--- src/rtl/quad_packet_arbiter.sv ---
// quad_packet_arbiter
// Round-robin packet arbiter merging the four per-channel packet buffers into
// the single Ethernet sender on the upper GMII clock. One buffer is granted at
// a time, its byte stream is forwarded through one register stage, and a fixed
// inter-packet gap is inserted before the next arbitration.
// Optional feature: define ARB_TIMEOUT_EN to abandon a grant whose buffer does
// not start its packet within TIMEOUT_CYCLES cycles.
module quad_packet_arbiter #(
  parameter int GAP_CYCLES     = 12,
  parameter int TIMEOUT_CYCLES = 1024
) (
  input  logic       clk,
  input  logic       rst,
  input  logic [7:0] ch0_data,
  input  logic       ch0_datavalid,
  input  logic       ch0_request,
  output logic       ch0_grant,
  input  logic [7:0] ch1_data,
  input  logic       ch1_datavalid,
  input  logic       ch1_request,
  output logic       ch1_grant,
  input  logic [7:0] ch2_data,
  input  logic       ch2_datavalid,
  input  logic       ch2_request,
  output logic       ch2_grant,
  input  logic [7:0] ch3_data,
  input  logic       ch3_datavalid,
  input  logic       ch3_request,
  output logic       ch3_grant,
  input  logic       sender_ready,
  output logic [7:0] send_data,
  output logic       send_datav,
  output logic       timeout_pulse,
  output logic [4:0] arbiter_state
);

  localparam int GW = (GAP_CYCLES > 1) ? $clog2(GAP_CYCLES) : 1;
  localparam logic [GW-1:0] GAP_LOAD = GW'(GAP_CYCLES - 1);

  // One-hot encoding so the state register can be exported directly.
  typedef enum logic [4:0] {
    ST_IDLE     = 5'b00001,
    ST_WAIT_RDY = 5'b00010,
    ST_GRANT    = 5'b00100,
    ST_XFER     = 5'b01000,
    ST_GAP      = 5'b10000
  } state_t;

  state_t        state;
  state_t        state_next;
  logic [1:0]    sel;
  logic [1:0]    sel_next;
  logic [1:0]    last;
  logic [1:0]    last_next;
  logic [GW-1:0] gap_cnt;
  logic [GW-1:0] gap_next;
  logic [3:0]    grant;
  logic [3:0]    grant_next;
  logic [7:0]    send_data_next;
  logic          send_datav_next;
  logic          timeout_hit;

  logic [3:0]    req;
  logic [3:0]    dv;
  logic [7:0]    ch_data [4];
  logic [7:0]    chsel_data;
  logic          chsel_datavalid;
  logic          chsel_request;

  if (GAP_CYCLES < 1 || TIMEOUT_CYCLES < 1) begin : g_bad_params
    $error("quad_packet_arbiter: GAP_CYCLES and TIMEOUT_CYCLES must be at least 1");
  end

  assign req        = {ch3_request, ch2_request, ch1_request, ch0_request};
  assign dv         = {ch3_datavalid, ch2_datavalid, ch1_datavalid, ch0_datavalid};
  assign ch_data[0] = ch0_data;
  assign ch_data[1] = ch1_data;
  assign ch_data[2] = ch2_data;
  assign ch_data[3] = ch3_data;

  // First requesting channel after 'from', wrapping so 'from' itself is last.
  function automatic logic [1:0] next_channel(input logic [1:0] from,
                                              input logic [3:0] r);
    logic [1:0] cand;
    logic       found;
    next_channel = from;
    found        = 1'b0;
    for (int k = 1; k <= 4; k++) begin
      cand = from + 2'(k);
      if (!found && r[cand]) begin
        next_channel = cand;
        found        = 1'b1;
      end
    end
  endfunction

  // Route the selected buffer's signals; other channels are never looked at.
  always_comb begin
    chsel_data      = ch_data[sel];
    chsel_datavalid = dv[sel];
    chsel_request   = req[sel];
  end

`ifdef ARB_TIMEOUT_EN
  localparam int TW = (TIMEOUT_CYCLES > 1) ? $clog2(TIMEOUT_CYCLES) : 1;
  localparam logic [TW-1:0] TIMEOUT_LAST = TW'(TIMEOUT_CYCLES - 1);

  logic [TW-1:0] tout_cnt;

  // Count cycles spent in GRANT without a first valid byte; cleared elsewhere.
  always_ff @(posedge clk or posedge rst) begin
    if (rst)
      tout_cnt <= '0;
    else if (state != ST_GRANT)
      tout_cnt <= '0;
    else if (!chsel_datavalid && tout_cnt != TIMEOUT_LAST)
      tout_cnt <= tout_cnt + 1'b1;
  end

  assign timeout_hit = (state == ST_GRANT) && !chsel_datavalid &&
                       (tout_cnt == TIMEOUT_LAST);

  // Single-cycle pulse coinciding with the grant being withdrawn.
  always_ff @(posedge clk or posedge rst) begin
    if (rst)
      timeout_pulse <= 1'b0;
    else
      timeout_pulse <= timeout_hit;
  end
`else
  assign timeout_hit   = 1'b0;
  assign timeout_pulse = 1'b0;
`endif

  // State register.
  always_ff @(posedge clk or posedge rst) begin
    if (rst)
      state <= ST_IDLE;
    else
      state <= state_next;
  end

  // Next-state logic.
  always_comb begin
    state_next = state;
    unique case (state)
      ST_IDLE: begin
        if (|req)
          state_next = ST_WAIT_RDY;
      end
      ST_WAIT_RDY: begin
        if (!chsel_request)
          state_next = ST_IDLE;
        else if (sender_ready)
          state_next = ST_GRANT;
      end
      ST_GRANT: begin
        if (chsel_datavalid)
          state_next = ST_XFER;
        else if (timeout_hit)
          state_next = ST_GAP;
      end
      ST_XFER: begin
        if (!chsel_datavalid)
          state_next = ST_GAP;
      end
      ST_GAP: begin
        if (gap_cnt == '0)
          state_next = ST_IDLE;
      end
      default: state_next = ST_IDLE;
    endcase
  end

  // Output and datapath next values: selection, priority, gap, grant, forwarding.
  always_comb begin
    sel_next        = sel;
    last_next       = last;
    gap_next        = gap_cnt;
    grant_next      = grant;
    send_data_next  = send_data;
    send_datav_next = 1'b0;
    unique case (state)
      ST_IDLE: begin
        grant_next = 4'b0000;
        if (|req)
          sel_next = next_channel(last, req);
      end
      ST_WAIT_RDY: begin
        grant_next = 4'b0000;
        if (chsel_request && sender_ready)
          grant_next = 4'b0001 << sel;
      end
      ST_GRANT: begin
        send_data_next  = chsel_data;
        send_datav_next = chsel_datavalid;
        if (!chsel_datavalid && timeout_hit) begin
          grant_next = 4'b0000;
          last_next  = sel;
          gap_next   = GAP_LOAD;
        end
      end
      ST_XFER: begin
        send_data_next  = chsel_data;
        send_datav_next = chsel_datavalid;
        if (!chsel_datavalid) begin
          grant_next = 4'b0000;
          last_next  = sel;
          gap_next   = GAP_LOAD;
        end
      end
      ST_GAP: begin
        grant_next = 4'b0000;
        if (gap_cnt != '0)
          gap_next = gap_cnt - 1'b1;
      end
      default: grant_next = 4'b0000;
    endcase
  end

  // Datapath registers; last starts at 3 so channel 0 wins the first arbitration.
  always_ff @(posedge clk or posedge rst) begin
    if (rst) begin
      sel        <= 2'd0;
      last       <= 2'd3;
      gap_cnt    <= '0;
      grant      <= 4'b0000;
      send_data  <= 8'h00;
      send_datav <= 1'b0;
    end else begin
      sel        <= sel_next;
      last       <= last_next;
      gap_cnt    <= gap_next;
      grant      <= grant_next;
      send_data  <= send_data_next;
      send_datav <= send_datav_next;
    end
  end

  assign ch0_grant     = grant[0];
  assign ch1_grant     = grant[1];
  assign ch2_grant     = grant[2];
  assign ch3_grant     = grant[3];
  assign arbiter_state = state;

endmodule

--- config.mk ---
export PLATFORM = asap7
export DESIGN_NAME = quad_packet_arbiter
export DESIGN_NICKNAME = d
export VERILOG_FILES = /design/src/rtl/quad_packet_arbiter.sv
export SDC_FILE = /design/constraint.sdc
export NUM_CORES = 1
export LEC_CHECK = 0
export BUFFER_PORTS_ARGS = -buffer_cell BUFx2_ASAP7_75t_R
export CAP_MARGIN = 20
export CORE_ASPECT_RATIO = 1.2
export CORE_MARGIN = 0.75
export CORE_UTILIZATION = 34
export CORNER = BC
export CTS_BUF_LIST = BUFx2_ASAP7_75t_R
export DETAILED_ROUTE_END_ITERATION = 8
export PLACE_DENSITY = 0.69
export SLEW_MARGIN = 10
export SYNTH_ARGS = -nofsm -noshare
export SYNTH_HDL_FRONTEND = slang
export SYNTH_SLANG_ARGS = --single-unit
--- constraint.sdc ---
# times in ps, capacitances in fF
create_clock -name clk -period 290 [get_ports clk]
set_input_delay 14.5 -clock clk [delete_from_list [all_inputs] [get_ports clk]]
set_output_delay 14.5 -clock clk [all_outputs]
set_load 1 [all_outputs]
Word-level counts from Yosys, hierarchy flattened. Index checks and enable logic that the tools add are counted.

Flip-flop bits (word level): 26. Output and inout port bits: 19. Bits of input ports: 43.

Magnitude comparators: 6. Bitwise logic cells: 3. Equality and inequality tests: 11. Shift operators: 1. Multiplexer cells: 42. Reductions and logical operators: 17. Add/sub/neg operators: 4.

Operators with widths (number): 2-to-1 mux 5 bit (6); case mux 5 bit (5 select lines) (1); binary-select mux 8 bit (select 2 bit) (1); 2-to-1 mux 1 bit (16); 2-to-1 mux 4 bit (4); 2-to-1 mux 8 bit (2); less-than comparator 2 x 3 -> 1 bit (second input constant) (5); binary-select mux 1 bit (select 2 bit) (6); case mux 4 bit (3 select lines) (1); != test 2 bit (second input constant) (5); 2-to-1 mux 2 bit (4); case mux 4 bit (2 select lines) (1); AND reduction 2 bit (3); equality test 5 x 1 -> 1 bit (second input constant) (1); equality test 5 x 2 -> 1 bit (second input constant) (1); equality test 5 x 3 -> 1 bit (second input constant) (1); equality test 5 x 4 -> 1 bit (second input constant) (1); equality test 5 bit (second input constant) (1); AND reduction 5 bit (1); adder 2 bit (second input constant) (2); logical AND 1 bit (4); logical NOT 4 bit (1); nonzero test 4 bit (1); OR reduction 4 bit (1); other kinds (11) (14).

Depth between registers and ports, before layout. Gate-level depths: netlist of the first run.

Word-level depth: 19. Depth in mapped cells: 8. Mapped depth without buffers: 6.

Worst setup path after synthesis of the first run. Ideal clock, no wire load.

Path type: register -> register. From: register, netlist name gap_cnt[0]. To: register sel[0]. Arrival time: 179.3 ps. Stages on the path, launching flop included: 6. Path buffers: 0. Slack: 96.0 ps. Setup time: 14.7 ps. Cell sequence: DFFASRHQNx1 > AND4x1 > OR5x1 > OA211x2 > NAND2x1 > OA21x2.

RTL lines: end signal, assigned (RTL line 231) `sel <= sel_next;`; end, declared (RTL line 51) `logic [1:0] sel;`.

Worst setup path after layout of the first run.
From: register sel[0]. To: register grant[0].

Word-level cells in the longest chain between the ends: 5.

Ends and longest elaborated chain: binary-select mux 1 bit (select 2 bit) (RTL line 101) `chsel_request = req[sel];`; 2-to-1 mux 1 bit (not written as such) (RTL line 101); logical AND 1 bit (RTL line 191) `if (chsel_request && sender_ready)`; 2-to-1 mux 4 bit (RTL line 191); case mux 4 bit (3 select lines) (RTL line 183) `unique case (state)`; end signal, assigned (RTL line 234) `grant <= grant_next;`; end, declared (RTL line 57) `logic [3:0] grant;`.

Several ways; a longest one is shown, not always the timed one. The select of a mux whose other input is x is not followed. A chain may end at the register's enable or synchronous reset.

==> results of run 1 <==
## registers in the layout (all words and copies together) (netlist names)
register,count
sel,2
arbiter_state,5
grant,4
send_data,8
gap_cnt,4
send_datav,1
last,2
## logic make-up after synthesis
family,share of synthesized area (%)
other,0.357
AND/OR/NAND/NOR,22.3
flip-flops,40.2
AO/OA/AOI/OAI,26.7
buffers and inverters,10.4
## layer usage
layer  GRT usage (%)  vias to the layer above
M2              13.4                     1049
M5              2.49                        0
M1                 -                      800
M6                 0                        0
M4              1.13                       46
M7                 0                        -
M3              14.4                      108
## Yosys cell counts (all sizes together)
| master | n |
|---|---|
| OA211 | 14 |
| TIEHI | 1 |
| TIELO | 1 |
| NAND2 | 9 |
| AO21 | 32 |
| OR5 | 2 |
| AOI21 | 2 |
| INV | 39 |
| AND4 | 2 |
| AO32 | 6 |
| BUF | 8 |
| AND5 | 2 |
| AND2 | 19 |
| OR3 | 3 |
| OR4 | 1 |
| OAI21 | 2 |
| DFFASRHQN | 26 |
| NOR2 | 4 |
| AO22 | 1 |
| AND3 | 4 |
| OR2 | 10 |
| OA21 | 8 |
## critical path: cells and delay by family (launching register included)
kind            cells  cell delay, ps
buf+inv             1              29
simple gates        2              58
flops               1              47
compound gates      2              60
## metrics by stage
| step | std cells | cell area (um^2) | hold slack, ps | util, % |
|---|---|---|---|---|
| 2_1_floorplan | 221 | 25.6 | 9.80 | - |
| 3_3_place_gp | 344 | 31.4 | 25.5 | 44.3 |
| 3_5_place_dp | 344 | 31.4 | 25.0 | 44.3 |
| 4_1_cts | 350 | 31.8 | 4.53 | 44.9 |
| 5_1_grt | 350 | 31.8 | 4.37 | 44.9 |
| 6_report | 350 | 31.8 | 4.73 | 44.9 |
## power groups by stage
stage	Clock (mW)	Sequential, mW	Combinational [mW]
after floorplan	0	0.217	0.327
after global placement	0	0.227	0.382
after detailed placement	0	0.227	0.384
after CTS	0.0579	0.223	0.384
after global routing	0.0607	0.227	0.403
final	0.0573	0.223	0.382
## cell usage in the layout (no fill, tap or decap), drive strengths merged
cell type  instances
AND2              19
AND3               4
AND4               2
AND5               2
AO21              32
AO22               1
AO32               6
AOI21              2
BUF               68
DFFASRHQN         26
INV               40
NAND2              9
NOR2               4
OA21               8
OA211             14
OAI21              2
OR2               10
OR3                3
OR4                1
OR5                2
TIEHI             26
TIELO              1
## final timing paths
| check | cells after the start | slack, ps | end | from |
|---|---|---|---|---|
| max | 5 | 81 | grant[0]$_DFFE_PP0P_ | sel[0]$_DFFE_PP0P_ |
| min | 4 | 5 | arbiter_state[1]$_DFFE_PP0P_ | sender_ready |
| max reg2reg | 5 | 81 | grant[0]$_DFFE_PP0P_ | sel[0]$_DFFE_PP0P_ |
| min reg2reg | 2 | 47 | grant[2]$_DFFE_PP0P_ | grant[2]$_DFFE_PP0P_ |
| max in group asynchronous | 2 | 219 | last[0]$_DFFE_PP1P_ | rst |
| min in group asynchronous | 2 | 13 | grant[1]$_DFFE_PP0P_ | rst |
## layout make-up
| cell class | instances | area [um^2] | share of cell area, % |
|---|---|---|---|
| Inverter | 39 | 1.75 | 5.50 |
| Timing Repair Buffer | 65 | 4.78 | 15.0 |
| Clock inverter | 1 | 0.0583 | 0.183 |
| Tie cell | 27 | 1.18 | 3.71 |
| Sequential cell | 26 | 9.86 | 31.0 |
| Tap cell | 68 | 1.98 | 6.23 |
| Multi-Input combinational cell | 121 | 12.0 | 37.7 |
| Clock buffer | 3 | 0.219 | 0.687 |
==> run metrics, run 1 <==
outcome=finished clean; FMAX=4.78 GHz; CP Capture Type=register; Leak=16.3 nW; critical path required time=314 ps; Syn Inst Count=196; Net Sw Power=260 uW; top cell type's share of synthesized area=40.2%; final-stage net count=326; Die ar.=99.9 um^2; slowest stage delay, CP=47 ps; IO buf count=60; gpl congestion=0.533; max-cap violations=0; largest vdd supply drop=3.79 mV; vias=2003; skew final=4.23 ps; antenna fix cells=0; Hold Vio Cnt, Final=0; hold crit path type=input port to register; DRT iter0 DRCs=40; grt total ovfl=0; Die Span Y=10.8 um; Synth cell types=26; arrival time at the worst endpoint=233 ps; post-DP HPWL=418 um; worst skew pair latency=38 ps; share of cells above drive strength 1=44.3%; final setup violation count=0; period utilisation layout=72.1%; number of remaining DRC errors=0; fillers=389; fin crit period=209 ps; relative slew slack=49.7%; Core ar.=70.9 um^2; M4 routed WL=31 um; register area share after synthesis=40.2%; unrepaired setup endpoints after global routing=no; Pint=402 uW; vias per cell=5.72; Clock Tree Root=BUFx2; kind of critical path=register to register; top layer used by detailed routing=M5; fin. max-slew vios=0; Switching Share=39.2%; Combinational Power Share=57.7%; Startpoint Class=register; clk slew on worst S/H paths=34 ps; Wirelength per Cell=1.47 um; CP max-delay cell=DFFASRHQNx1; number of global-route vias before repair=1952; Post-Route WL=515 um; Final TNS setup=0 ps; number of routed nets with antenna violations=0; Pwr Total=663 uW; crit-path max FO=13; all-layer global routing usage=6.50%; crit-path cells=INVx1 > OA211x2 > OR5x1 > NOR2x1 > AO32x1; post-CTS sizing=0; synthesized flop and latch total=26; 1st-pass router iterations=2; Avg Inst Size Synth=0.125 um^2; CTS tree=built; effective utilization at floorplan=34.6%; first-pass GRT wire length=844 um; Setup WS post-layout=80.8 ps; wire length on M2=184 um; Max clock buf depth=2; H-tree depth=1; Die X=9.25 um; Yosys warning count=1; Tightest Pin Transition=161 ps; placement row count=34; P&R area growth vs syn=29.9%; I/O pin count=62; power share of the clock group=8.7%; pin count of the biggest net entering global routing=27; Inserted Clock Buffers=3; Sequential Power Share=33.7%; Synth Cell Area=24.5 um^2; ranking of synthesized cells by area=DFFASRHQNx1 (40%), AO21x1 (11%), AND2x2 (6.8%), OA211x2 (6.7%), INVx1 (6.6%); Power Dens Cells=20800 nW/um^2; cell taking the most area after synthesis=DFFASRHQNx1; M3 wire length=263 um; CTS Hold Bufs=2; pre-CTS setup slack=85.5 ps; clock sink count=26; setup bufs post-CTS=0
No activity file was read; power rests on OpenSTA's default activity.
==> inputs of run 2 (changes only) <==
--- a/config.mk
+++ b/config.mk
@@ -5,6 +5,7 @@
 export SDC_FILE = /design/constraint.sdc
 export NUM_CORES = 1
 export LEC_CHECK = 0
+export ABC_AREA = 1
 export BUFFER_PORTS_ARGS = -buffer_cell BUFx2_ASAP7_75t_R
 export CAP_MARGIN = 20
 export CORE_ASPECT_RATIO = 1.2
@@ -13,7 +14,7 @@
 export CORNER = BC
 export CTS_BUF_LIST = BUFx2_ASAP7_75t_R
 export DETAILED_ROUTE_END_ITERATION = 8
-export PLACE_DENSITY = 0.69
+export PLACE_DENSITY = 0.71
 export SLEW_MARGIN = 10
 export SYNTH_ARGS = -nofsm -noshare
 export SYNTH_HDL_FRONTEND = slang
==> constraint.sdc (replaced) <==
# times in ps, capacitances in fF
create_clock -name clk -period 185 [get_ports clk]
set_input_delay 9.25 -clock clk [delete_from_list [all_inputs] [get_ports clk]]
set_output_delay 9.25 -clock clk [all_outputs]
set_load 1 [all_outputs]
==> run 2 against run 1 <==
Net effect: sequential power increased by 53%; via count increased by 16%; non-clock buffer count increased by 65; critical path type unchanged; global-route usage increased by 0.80 points; first-iteration DRC count decreased by 70%.
==> run metrics, run 2 <==
arrival time at the worst endpoint=205 ps (-28 ps); CP Capture Type=register; first-pass GRT wire length=1000 um (+18%); Synth Cell Area=26.6 um^2 (+8.5%); I/O pin count=62 (unchanged); share of cells above drive strength 1=46.7% (+2.4 points); Die X=9.57 um (+3.5%); cell taking the most area after synthesis=DFFASRHQNx1; final-stage net count=396 (+21%); number of routed nets with antenna violations=0 (unchanged); DRT iter0 DRCs=12 (-70%); clk slew on worst S/H paths=30 ps (-4 ps); final cell count without fillers=421 (+20%); all-layer global routing usage=7.30% (+0.80 points); power share of the clock group=6.9% (-1.8 points); Most flops, register=send_data; M3 wire length=320 um (+22%); Net Sw Power=524 uW (+100%); worst skew pair latency=37 ps (about the same); placement row count=35 (+2.9%); Syn Inst Count=197 (+0.51%); crit-path cells=NAND2x2 > NOR2x2 > NAND2x2 > BUFx3 > NAND2x2 > BUFx12f > NOR2x1 > AOI21x1; Switching Share=43.9% (+4.6 points); grt total ovfl=0 (unchanged); most common cell in the netlist=NAND2x1; Max clock buf depth=2 (unchanged); most frequent cells in the layout=BUFx2 (115), NAND2x1 (32), INVx1 (30); fillers=395 (+1.5%); top cell type's share of synthesized area=37.1% (-3.2 points); vias=2314 (+16%); gpl congestion=0.536 (+0.62%); clock sink count=26 (unchanged); fin. max-slew vios=0 (unchanged); worst hold path stage count=4 (unchanged); IO buf count=60 (unchanged); Tightest Pin Transition=92.7 ps (-68.3 ps); Yosys warning count=1 (unchanged); antenna fix cells=0 (unchanged); Async SR Flop Fraction=100% (unchanged); dpl cells=359 (+4.4%); Power Dens Cells=30200 nW/um^2 (+45%); max-cap violations=0 (unchanged); Post-synth top cells=NAND2x1 (32), INVx1 (31), DFFASRHQNx1 (26); period utilisation layout=97.7% (+26 points); slowest stage delay, CP=56 ps (+9 ps); Hold EP=arbiter_state[1]$_DFFE_PP0P_; predominant post-synthesis flop cell=DFFASRHQNx1; Startpoint Class=register; pin count of the biggest net entering global routing=19 (-30%); Avg Inst Size Synth=0.135 um^2 (+8.0%); Synth cell types=29 (+12%); number of remaining DRC errors=0 (unchanged); Worst R2R Setup Slack=4 ps (-77 ps); max FFs per register=8 (unchanged); 1st-pass router iterations=3 (+1); unrepaired setup endpoints after global routing=yes; ranking of synthesized cells by area=DFFASRHQNx1 (37%), NAND2x1 (11%), AOI21x1 (7.0%), NOR2x1 (6.9%), AOI221x1 (6.1%); CTS tree=built; leading cell type in the layout, fill and taps excluded=BUFx2; crit-path max FO=9 (-4); Post-Route WL=611 um (+19%); vias per cell=5.50 (-4.0%); Wirelength per Cell=1.45 um (-1.4%); number of global-route vias before repair=2339 (+20%); skew final=3.30 ps (-0.931 ps); CP most frequent cell=NAND2x2; Die ar.=107 um^2 (+7.2%); worst r2r dst=send_data[4]$_DFFE_PP0P_; HP Start=sender_ready; final setup violation count=0 (unchanged); outcome=finished clean; worst r2r src=arbiter_state[1]$_DFFE_PP0P_; H-tree depth=1 (unchanged); synthesized flop and latch total=26 (unchanged); effective utilization at floorplan=35.0% (+0.40 points); Pwr Total=1.19 mW (+80%); Final TNS setup=0 ps (unchanged); Inserted Clock Buffers=3 (unchanged); CP max-delay cell=DFFASRHQNx1; Pint=670 uW (+67%); Clock Tree Root=BUFx2; P&R area growth vs syn=48.9%; hold crit path type=input port to register; Leak=21.0 nW (+29%); Sequential Power Share=28.6% (-5.1 points); Hold Vio Cnt, Final=0 (unchanged); fin crit period=181 ps (-28.4 ps); register area share after synthesis=37.1% (-3.2 points); Combinational Power Share=64.5% (+6.8 points); final core occ=52.1% (+7.2 points); critical path required time=209 ps (-105 ps); Die Span Y=11.2 um (+3.6%); wire length on M2=210 um (+14%); largest vdd supply drop=7.72 mV (+100%); post-DP HPWL=445 um (+6.2%); FMAX=5.53 GHz (+16%); Worst R2R Path Depth=8 (+3); Fin Hold WS=1.33 ps (-3.40 ps); kind of critical path=register to register; relative slew slack=71.0% (+21 points); M4 routed WL=50 um (+61%); Core ar.=76.0 um^2 (+7.3%)
run 2: final cells by class:
cell class | count | area [um^2] | share of cell area [%]
repair buffers | 130 | 10.0 | 25.3
tie cells | 27 | 1.18 | 2.98
flip-flops and latches | 26 | 9.86 | 24.9
well taps | 70 | 2.04 | 5.16
clock buffers | 3 | 0.219 | 0.552
multi-input cells | 131 | 14.7 | 37.1
inverters | 34 | 1.57 | 3.98
run 2: worst max path at each step:
stage	startpoint	to	slack [ps]	cells after the start
after floorplan	arbiter_state[1]$_DFFE_PP0P_	gap_cnt[2]$_DFFE_PP0P_	10	7
after global placement	arbiter_state[1]$_DFFE_PP0P_	send_data[4]$_DFFE_PP0P_	8	8
after detailed placement	arbiter_state[1]$_DFFE_PP0P_	send_data[6]$_DFFE_PP0P_	7	8
after CTS	arbiter_state[1]$_DFFE_PP0P_	send_data[4]$_DFFE_PP0P_	2	8
after global routing	sel[1]$_DFFE_PP0P_	send_data[2]$_DFFE_PP0P_	-1	6
final	arbiter_state[1]$_DFFE_PP0P_	send_data[4]$_DFFE_PP0P_	4	8
run 2: metal layers:
layer	GRT usage (%)	part of all wire [%]
M2	15.2	34
M6	0	0
M3	16.1	52
M7	0	0
M4	1.88	8.2
M5	2.13	4.9
run 2: through the flow:
stage | area [um^2] | setup slack (ps)
2_1_floorplan | 27.7 | 9.94
3_3_place_gp | 34.7 | 7.70
3_5_place_dp | 34.7 | 6.51
4_1_cts | 38.7 | 1.74
5_1_grt | 39.6 | -0.980
6_report | 39.6 | 4.20
run 2: power by group through the flow:
stage	clock network (mW)	registers, mW	logic, mW
2_1_floorplan	0	0.339	0.552
3_3_place_gp	0	0.349	0.677
3_5_place_dp	0	0.350	0.681
4_1_cts	0.0831	0.344	0.729
5_1_grt	0.0882	0.346	0.811
6_report	0.0824	0.342	0.770
run 2: cells by family (layout without fill, tap and decap cells):
group                  count (synthesis)  after routing  synth area share, %
other                                  2             27                0.329
AND/OR/NAND/NOR                       75             75                 27.4
buffers and inverters                 38            167                 7.57
AO/OA/AOI/OAI                         54             54                 26.4
XOR/XNOR                               2              2                 1.21
flip-flops                            26             26                 37.1
run 2: worst max-delay path: cells and delay by family (launching register included):
family / cells / cell delay, ps
and+or+nand+nor: 5 / 61
DFF: 1 / 56
buffers and inverters: 2 / 35
AOI/OAI and AO/OA: 1 / 10
run 2: timing repair:
| item | 4_1_cts | 5_1_grt |
|---|---|---|
| endpoints found under the hold margin | 18 | 0 |
| hold buffers | 52 | 0 |
| endpoints found under the setup margin | 0 | 11 |
| gates resized for setup | 0 | 5 |
| setup buffers | 0 | 6 |
==> inputs of run 3 (changes only) <==
--- a/config.mk
+++ b/config.mk
@@ -5,7 +5,7 @@
 export SDC_FILE = /design/constraint.sdc
 export NUM_CORES = 1
 export LEC_CHECK = 0
-export ABC_AREA = 1
+export ABC_AREA = 0
 export BUFFER_PORTS_ARGS = -buffer_cell BUFx2_ASAP7_75t_R
 export CAP_MARGIN = 20
 export CORE_ASPECT_RATIO = 1.2
==> run 3 against run 2 <==
Net effect: the run now ends with setup timing unresolved; clock skew rose by 0.22 ps; maximum frequency decreased by 4.9%; global-route usage down 0.63 points; first-iteration DRC count rose to 3.5 times the previous value; sequential share of layout area up 3.3 points; die area shrank 6.7%; critical path type unchanged.
==> run metrics, run 3 (same netlist as run 1, synthesis figures left out) <==
Power Dens Cells=33400 nW/um^2 (+11%); Worst Setup SP=arbiter_state[4]$_DFFE_PP0P_; effective utilization at floorplan=34.6% (-0.40 points); largest vdd supply drop=5.65 mV (-27%); final setup violation count=10 (+10); critical path required time=213 ps (+4 ps); Leak=19.9 nW (-5.5%); Hold EP=arbiter_state[0]$_DFFE_PP1P_; P&R area growth vs syn=42.6%; Worst R2R Setup Slack=-5 ps (-9 ps); fin crit period=190 ps (+9.25 ps); Worst R2R Path Depth=6 (-2); failing checks=setup timing; I/O pin count=62 (unchanged); worst r2r dst=gap_cnt[1]$_DFFE_PP0P_; final cell count without fillers=382 (-9.3%); DRT iter0 DRCs=42 (+30); post-route cell area=34.9 um^2 (-12%); Die Span Y=10.8 um (-3.5%); slowest stage delay, CP=55 ps (about the same); relative slew slack=61.7% (-9.4 points); number of routed nets with antenna violations=0 (unchanged); HP Start=ch0_request; clk slew on worst S/H paths=33 ps (+3 ps); Die ar.=99.9 um^2 (-6.7%); period utilisation layout=103% (+5.0 points); Core ar.=70.9 um^2 (-6.8%); kind of critical path=register to register; final core occ=49.3% (-2.8 points); number of remaining DRC errors=0 (unchanged); antenna fix cells=0 (unchanged); placement row count=34 (-2.9%); post-place instance area=33.2 um^2 (-4.4%); most frequent cells in the layout=BUFx2 (69), INVx1 (36), AO21x1 (31); IO buf count=60 (unchanged); outcome=finished with violations; worst r2r src=arbiter_state[4]$_DFFE_PP0P_; CP delay by family, top=flip-flops; worst skew pair latency=38 ps (about the same); grt total ovfl=0 (unchanged); Tightest Pin Transition=123 ps (+29.9 ps); Most flops, register=send_data; CTS tree=built; crit-path cells=BUFx3 > AND5x2 > OA21x2 > OR2x2 > OA21x2 > OA21x2; Wirelength per Cell=1.42 um (-2.2%); Clock Tree Root=BUFx2; share of cells above drive strength 1=51.3% (+4.6 points); post-DP HPWL=434 um (-2.5%); final-stage net count=358 (-9.6%); fin. max-slew vios=0 (unchanged); Startpoint Class=register; Post-Route WL=542 um (-11%); crit-path max FO=4 (-5); first-pass GRT wire length=866 um (-13%); Inserted Clock Buffers=3 (unchanged); all-layer global routing usage=6.67% (-0.63 points); 1st-pass router iterations=4 (+1); CP Capture Type=register; clock sink count=26 (unchanged); dpl cells=363 (+1.1%); pin count of the biggest net entering global routing=20 (+1); arrival time at the worst endpoint=218 ps (+14 ps); Hold Vio Cnt, Final=0 (unchanged); max-cap violations=0 (unchanged); FMAX=5.26 GHz (-4.9%); WP buf/inv=1 (-1); number of global-route vias before repair=2087 (-11%); max FFs per register=8 (unchanged); gpl congestion=0.543 (+1.2%); Final TNS setup=-23.8 ps (-23.8 ps); Setup WS post-layout=-5.05 ps (-9.25 ps); hold crit path type=input port to register; unrepaired setup endpoints after global routing=yes; Die X=9.25 um (-3.4%); skew final=3.52 ps (+0.222 ps); CP max-delay cell=DFFASRHQNx1; CP most frequent cell=OA21x2; leading cell type in the layout, fill and taps excluded=BUFx2; vias per cell=5.61 (+2.1%); Max clock buf depth=2 (unchanged); Fin Hold WS=3.29 ps (+1.95 ps); worst hold path stage count=4 (unchanged); vias=2143 (-7.4%); H-tree depth=1 (unchanged)
run 3: cell types whose count changed in the layout (fill, tap and decap cells not counted), sizes merged, moves of 10 or more:
cell   change
AO21      +26
AOI21     -14
BUF       -33
NAND2     -26
NOR2      -20
OA211     +14
OR2       +10
run 3: per-stage QoR:
stage / setup slack (ps) / power, mW
finish: -5.05 / 1.17
detailed placement: -6.79 / 1.03
floorplan: -4.50 / 0.857
global route: -9.82 / 1.21
CTS: -3.43 / 1.15
global placement: -4.52 / 1.03
run 3: metal layers:
metal  vias to the layer above  GRT usage [%]  part of all wire, %  wire [um]
M2                        1110           12.8                   34        182
M4                          52           1.01                  5.5         30
M7                           -              0                    0          0
M6                           0              0                    0          0
M5                           2           2.93                  7.9         43
M3                         115           15.5                   53        285
M1                         864              -                    -          -
run 3: cell type report:
class                   instances  area (um^2)
multi-input cells             121         12.2
inverters                      39         1.78
flip-flops and latches         26         9.86
clock buffers                   3        0.219
well taps                      68         1.98
tie cells                      27         1.18
fillers                       404         36.0
repair buffers                 97         7.64
clock inverters                 1       0.0729
run 3: worst max-delay path by stage:
stage	endpoint	slack, ps	cells past startpoint
floorplan	gap_cnt[1]$_DFFE_PP0P_	-4	6
global placement	send_data[3]$_DFFE_PP0P_	-5	6
detailed placement	send_data[5]$_DFFE_PP0P_	-7	6
CTS	arbiter_state[1]$_DFFE_PP0P_	-3	8
global route	sel[0]$_DFFE_PP0P_	-10	6
finish	gap_cnt[1]$_DFFE_PP0P_	-5	6
run 3: worst reg2reg max path: stages (launching register included):
cell and delay, ps:
DFFASRHQNx1 55, BUFx3 19, AND5x2 33, OA21x2 23, OR2x2 20, OA21x2 16, OA21x2 15
run 3: repair_timing:
| action | in CTS | in global routing |
|---|---|---|
| resized for setup | 1 | 7 |
| endpoints found under the hold margin | 16 | 0 |
| setup endpoints to repair | 17 | 22 |
| setup buffers | 5 | 4 |
| pin swaps | 3 | 11 |
| hold buffers | 5 | 0 |
| gates cloned | 1 | 0 |
run 3: power breakdown:
part	leakage (nW)	internal (mW)	total, mW	switching [mW]
sequential	2.82	0.281	0.333	0.0516
clock	0.179	0.0256	0.0921	0.0666
combinational	16.9	0.422	0.742	0.320
total	19.9	0.728	1.17	0.438
